===== src/rtl/sha_pkg.sv =====
// sha_pkg: types and constants shared by the SHA-256 feeder and round stages
package sha_pkg;
    typedef logic [7:0][31:0] HashState;
    typedef logic [15:0][31:0] sha_block_t;
    typedef logic [2:0][31:0] sha_tail_t;
    typedef enum logic {IDLE, RUN} feeder_state_t;
    localparam logic [31:0] SHA_PAD_WORD = 32'h80000000;
    localparam int SHA_HDR_LEN_BITS = 640;
endpackage


===== src/rtl/sha_header_pad.sv =====
// sha_header_pad: builds the padded second header block from tail words and nonce
module sha_header_pad
    import sha_pkg::*;
#(
    parameter int NONCE_IDX = 3,
    parameter int MSG_BITS  = SHA_HDR_LEN_BITS
) (
    input  sha_tail_t   tail,
    input  logic [31:0] nonce,
    output sha_block_t  blk
);
    always_comb begin
        blk            = '0;
        blk[0]         = tail[0];
        blk[1]         = tail[1];
        blk[2]         = tail[2];
        blk[4]         = SHA_PAD_WORD;
        blk[15]        = 32'(MSG_BITS);
        blk[NONCE_IDX] = nonce;
    end
endmodule


===== src/rtl/sha_pipelined_nonce_feeder.sv =====
// sha_pipelined_nonce_feeder: accepts a mining job and issues one padded block per enabled cycle
module sha_pipelined_nonce_feeder
    import sha_pkg::*;
#(
    parameter int NONCE_IDX = 3,
    parameter int MSG_BITS  = SHA_HDR_LEN_BITS
) (
    input  logic        clk,
    input  logic        rst_n,
    input  logic        job_valid_i,
    output logic        job_ready_o,
    input  HashState    midstate_i,
    input  sha_tail_t   tail_i,
    input  logic [31:0] nonce_start_i,
    input  logic [31:0] nonce_end_i,
    input  logic        enable_i,
    input  logic        abort_i,
    output HashState    state_o,
    output sha_block_t  W_o,
    output logic [31:0] nonce_o,
    output logic        valid_o,
    output logic        newblock_o,
    output logic        done_o
);
    feeder_state_t state, state_n;
    HashState      mid;
    sha_tail_t     tail;
    logic [31:0]   cur, last;
    logic          pending_new, accept, issue, is_last;
    sha_block_t    blk;

    assign job_ready_o = state == IDLE;

    always_comb begin
        accept  = state == IDLE && job_valid_i;
        issue   = state == RUN && !abort_i && enable_i;
        is_last = cur == last;
        state_n = accept ? RUN :
                  (state == RUN && (abort_i || (issue && is_last))) ? IDLE : state;
    end

    always_ff @(posedge clk or negedge rst_n)
        if (!rst_n) state <= IDLE;
        else        state <= state_n;

    sha_header_pad #(.NONCE_IDX(NONCE_IDX), .MSG_BITS(MSG_BITS)) u_pad (
        .tail (tail),
        .nonce(cur),
        .blk  (blk)
    );

    // Output data registers only load on issue so they hold through pauses and bubbles.
    always_ff @(posedge clk or negedge rst_n) begin
        if (!rst_n) begin
            mid         <= '0;
            tail        <= '0;
            cur         <= '0;
            last        <= '0;
            pending_new <= 1'b0;
            state_o     <= '0;
            W_o         <= '0;
            nonce_o     <= '0;
            valid_o     <= 1'b0;
            newblock_o  <= 1'b0;
            done_o      <= 1'b0;
        end else begin
            valid_o    <= issue;
            newblock_o <= issue && pending_new;
            done_o     <= issue && is_last;
            if (accept) begin
                mid         <= midstate_i;
                tail        <= tail_i;
                cur         <= nonce_start_i;
                last        <= nonce_end_i;
                pending_new <= 1'b1;
            end else if (state == RUN && abort_i) begin
                pending_new <= 1'b0;
            end else if (issue) begin
                state_o     <= mid;
                W_o         <= blk;
                nonce_o     <= cur;
                pending_new <= 1'b0;
                cur         <= cur + 32'd1;
            end
        end
    end
endmodule

===== config.mk =====
export PLATFORM = asap7
export DESIGN_NAME = sha_pipelined_nonce_feeder
export DESIGN_NICKNAME = d
export VERILOG_FILES = /design/src/rtl/sha_pkg.sv /design/src/rtl/sha_header_pad.sv /design/src/rtl/sha_pipelined_nonce_feeder.sv
export SDC_FILE = /design/constraint.sdc
export NUM_CORES = 2
export LEC_CHECK = 0
export ABC_AREA = 1
export BUFFER_PORTS_ARGS = -buffer_cell BUFx2_ASAP7_75t_R
export CORE_AREA = 1 1 41.5 41.7
export CORNER = TC
export DETAILED_ROUTE_END_ITERATION = 10
export DIE_AREA = 0 0 42.5 42.7
export GPL_TIMING_DRIVEN = 0
export PLACE_DENSITY = 0.6
export SETUP_SLACK_MARGIN = 20.0
export SLEW_MARGIN = 20
export SYNTH_ARGS = -nofsm -noshare
export SYNTH_HDL_FRONTEND = slang
export SYNTH_SLANG_ARGS = --single-unit

===== constraint.sdc =====
# times in ps, capacitances in fF
create_clock -name clk -period 850 [get_ports clk]
set_clock_uncertainty 20 [all_clocks]
set_input_delay 85 -clock clk [delete_from_list [all_inputs] [get_ports clk]]
set_output_delay 85 -clock clk [all_outputs]
set_load 0.5 [all_outputs]

# Yosys cells after proc, flatten, opt, wreduce, memory -nomap -nowiden
# Cells that the tools add are included.
# W data, S select, Z words.
[totals] output_inout_bits=804 register_bits=807 in_bits=421 wordCells=60
[classes] n_addsub=1 eq_ne=2 reduce_logical=14 n_bitwise=3 muxes=8
[op_table] operator="$mux W32" count=3
[op_table] operator="$add A32 B1 Y32 const B" count=1
[op_table] operator="$eq A32 B32 Y1" count=1
[op_table] operator="$logic_and A1 B1 Y1" count=7
[op_table] operator="$mux W1" count=5
[op_table] operator="$reduce_bool A2 Y1" count=2
[op_table] operator="$not A1 Y1" count=3
[op_table] operator="$reduce_and A3 Y1" count=1
[op_table] operator="$reduce_bool A3 Y1" count=1
[op_table] operator="$ne A2 B2 Y1 const B" count=1
[op_table] operator="$reduce_and A2 Y1" count=1
[op_table] operator="$logic_not A1 Y1" count=1
[op_table] operator="$logic_or A1 B1 Y1" count=1

# Longest topological paths before layout
[depth] depth_word=8 ltp_mapped=10 ltp_nobuf=9

# Hierarchy
# From an unflattened synthesis, not the netlist that was laid out.
[unflattened] hier_cells=5704 hier_area_um2=809.277
[by_module_without_submodules] module="sha_pipelined_nonce_feeder" area_each_um2=771.865 cells_each=5190 instances=1 seq_area_each_um2=462.857
[by_module_without_submodules] module="sha_header_pad" area_each_um2=37.412 cells_each=514 instances=1 seq_area_each_um2=0.000

# Least setup slack after synthesis
# Ideal clock, no wire load.
[synth_path] path_type="reg2reg" startpoint="reg cur[1]" endpoint="reg cur[19]" path_slack_ps=537.6 period_less_slack_ps=312.4 n_path_buf=0 path_stages_with_launch=9 arrival_ps=271.3 required_ps=808.9 setup_time_ps=21.1 path_cell_list="DFFASRHQNx1 NOR2x2 NAND2x2 NOR2x2 NAND2x2 NOR2x2 AND2x4 OR3x1 NAND2x2"
[synth_between] elab_chain_cells=4
[synth_lines] element="from (decl)" line_no="sha_pipelined_nonce_feeder.sv:28" text="logic [31:0] cur, last;"
[synth_lines] element="from (signal assigned)" line_no="sha_pipelined_nonce_feeder.sv:73" text="cur <= nonce_start_i;"
[synth_lines] element="from (signal assigned)" line_no="sha_pipelined_nonce_feeder.sv:83" text="cur <= cur + 32'd1;"
[synth_lines] element="$add A32 B1 Y32" line_no="sha_pipelined_nonce_feeder.sv:83"
[synth_lines] element="$mux W32" line_no="sha_pipelined_nonce_feeder.sv:78" text="end else if (issue) begin"
[synth_lines] element="$mux W32" line_no="sha_pipelined_nonce_feeder.sv:76" text="end else if (state == RUN && abort_i) begin"
[synth_lines] element="$mux W32" line_no="sha_pipelined_nonce_feeder.sv:70" text="if (accept) begin"
# Every way passes these cells. The select of a mux whose other input is x is not followed.
# A chain may end at the register's enable or synchronous reset.

==> results.py <==
metrics = {
    "floorplan": {
        "chipHeight_um": 42.7,
        "rows": 150,
        "start_util": 0.328,
        "core_area_um2": 1640,
        "die_area_um2": 1810,
        "io_pins": 1225,
        "die_w_um": 42.5,
    },
    "place": {
        "hpwlAfterDp_mm": 13.0,
        "place.gp.congestion": 0.604,
        "dp_worst_setup_slack_ps": 417,
        "dp.cells": 6107,
        "post_dp_cell_area_um2": 667,
        "io_buffers": 843,
    },
    "sta": {
        "fmax_ghz": 2.51,
        "slew_headroom": 0.366,
        "setup_viol": 0,
        "timing.hold.ws_ps": 11.3,
        "worst_slack_ps": 452,
        "fin_tns_setup_ps": 0,
        "rsz0062_at_grt": "false",
        "drv_slew": 0,
        "finalCritPeriodShare": 0.468,
        "tightest_slew_ps": 203,
        "min_period_ps": 398,
        "finalHoldViolCount": 0,
    },
    "worst_setup_path": {
        "end_kind": "async pin",
        "critPathLaunchType": "input port",
        "path_max_fanout": 82,
        "worst-r2r-setup-slack_ps": 463,
        "reg2reg_from": "state$_DFFE_PN0P_",
        "reg2reg_depth": 7,
        "r2r_end": "mid[225]$_DFFE_PN0P_",
        "worstPathRequired_ps": 951,
        "critPathKind": "input port to async pin",
        "crit_arrival_ps": 499,
    },
    "finish": {
        "syn_to_final_growth_pct": 40.5,
        "n_fill_cell": 8383,
        "final_util": 0.461,
        "drive_above_1_share": 0.376,
        "final_nets": 7127,
        "fin_cells": 7120,
        "diodes": 0,
        "stdcell_area_um2": 755,
    },
    "power_and_ir_drop": {
        "peakVddDrop_v": 0.00259,
        "p_leak_nw": 516,
        "p_per_area_nw_per_um2": 4760,
        "power_mw": 3.60,
    },
    "clocking": {
        "cts.sinks": 806,
        "clk_pin_slew_ps": 20,
        "clock_path_buffers": 3,
        "cts-root-buf": "BUFx8",
        "cts_resized": 0,
        "cts-htree-levels": 2,
        "numCtsBuffers": 47,
        "cts_tree": "built",
        "insertion_delay_ps": 107,
    },
    "yosys": {
        "ys.flop_type": "DFFASRHQNx1",
        "synth-seq-cells": 806,
        "yosysWarnings": 1,
        "syn_avg_cell_area_um2": 0.146,
        "synth_common_cells": "806 x DFFASRHQNx1, 798 x NOR2x1, 784 x AO21x1",
        "yosysMostFrequentCell": "DFFASRHQNx1",
        "yosysTopAreaCell": "DFFASRHQNx1",
        "synthTopCellsByArea": "DFFASRHQNx1 57%, NOR2x1 13%, AO21x1 13%, BUFx2 7.4%, INVx1 3.6%",
        "synth_area_um2": 538,
        "synthArstFlopShare": 1.00,
        "synthCells": 3692,
        "synth_cell_types": 39,
        "synth_seq_area_share": 0.568,
        "synth.top_cell.area_share": 0.568,
    },
    "grt": {
        "grt_pass1_vias": 39600,
        "grt_usage": 0.107,
        "grt_max_degree": 83,
        "grt_first_pass_wirelength_mm": 24.1,
        "grt_overflow": 0,
    },
    "route": {
        "drc": 0,
        "vias_per_cell": 6.12,
        "wirelength_mm": 16.8,
        "first_iter_violations": 823,
        "wire_per_inst_um": 2.36,
        "num_vias": 43600,
        "ant_nets": 0,
        "dr.pass1.iters": 5,
    },
    "status": {
        "run_status": "finished, final reports clean",
    },
    "hold_path": {
        "whs_path_depth": 4,
        "hp-class": "input port to flip-flop",
        "worstHoldStart": "midstate_i[46]",
        "min_to": "mid[46]$_DFFE_PN0P_",
    },
    "run": {
        "maxCapViolCount": 0,
    },
}
where the power goes:
group | leakage (nW) | internal, mW | switching (mW)
logic | 351 | 0.616 | 0.577
registers | 135 | 1.36 | 0.170
clock network | 30.2 | 0.456 | 0.422
cell type report:
cell class              instances  area [um2]  share of cell area
plain buffers                 609        45.7              0.0605
clock buffers                  69        18.0              0.0239
clock inverters                18        2.81             0.00372
inverters                     447        19.6              0.0259
multi-input cells            1828         167               0.221
flip-flops and latches        806         306               0.404
well taps                     376        11.0              0.0145
tie cells                    1187        51.9              0.0687
repair buffers               1780         134               0.178
repair_timing:
action / in CTS / in global routing
hold buffers: 921 / 3
setup buffers: 0 / 0
hold endpoints to repair: 467 / 3
endpoints found under the setup margin: 0 / 0
how the worst max path moves through the flow:
stage,to,cells after the start,slack (ps),from
3_3_place_gp,state_o[220]$_DFFE_PN0P_,1,-894,rst_n
4_1_cts,tail[90]$_DFFE_PN0P_,7,452,state$_DFFE_PN0P_
5_1_grt,tail[32]$_DFFE_PN0P_,7,439,state$_DFFE_PN0P_
6_report,state_o[212]$_DFFE_PN0P_,8,452,rst_n
3_5_place_dp,tail[8]$_DFFE_PN0P_,7,417,job_valid_i
2_1_floorplan,cur[19]$_DFFE_PN0P_,8,538,cur[1]$_DFFE_PN0P_
state kept, by name (all words and copies together), names as in the netlist, 32 cells and up:
signal	cells
last	32
nonce_o	32
W_o	97
tail	96
cur	32
mid	256
state_o	256
cell usage in the layout (no fill, tap or decap), types with 2 or more instances in the layout:
cell type	n
AND2x2	7
AND3x1	28
AND4x1	6
AND4x2	3
AO21x1	784
AO22x1	3
AO32x1	21
AOI211x1	2
AOI21x1	12
AOI22x1	8
BUFx10	9
BUFx16f	44
BUFx2	2320
BUFx24	11
BUFx3	55
BUFx6f	5
BUFx8	11
DFFASRHQNx1	806
INVx1	447
INVx3	6
INVx4	4
INVx5	3
NAND2x1	47
NAND2x2	5
NAND3x1	7
NOR2x1	798
NOR2x2	5
NOR3x1	7
OA21x2	8
OAI21x1	15
OAI22x1	5
OR2x2	2
OR3x1	18
OR4x1	3
TIEHIx1	806
TIELOx1	381
XNOR2x2	10
XOR2x2	18
cell families (layout without fill, tap and decap cells):
kind of cell,after synthesis,count (layout),share of synthesized area
AOI/OAI and AO/OA,860,860,0.145
xor gates and xnor gates,28,28,0.00835
buffers and inverters,1056,2923,0.121
DFF,806,806,0.568
other,2,1187,0.000163
and+or+nand+nor,940,940,0.157
layer usage:
layer	routed length [um]	up-vias	share of wire	global-route usage
M3	7700	3308	0.46	0.211
M7	0	-	0	0
M2	5780	23500	0.34	0.239
M4	2300	854	0.14	0.0467
M6	14	4	0.00083	0.000476
M5	1000	8	0.060	0.0336
M1	-	15900	-	-
critical path: stages:
cell and delay, ps:
BUFx2 13, BUFx2 16, BUFx2 17, BUFx8 24, BUFx24 29, BUFx24 46
BUFx24 60, BUFx24 52
Power figures use the tool's default switching activity.
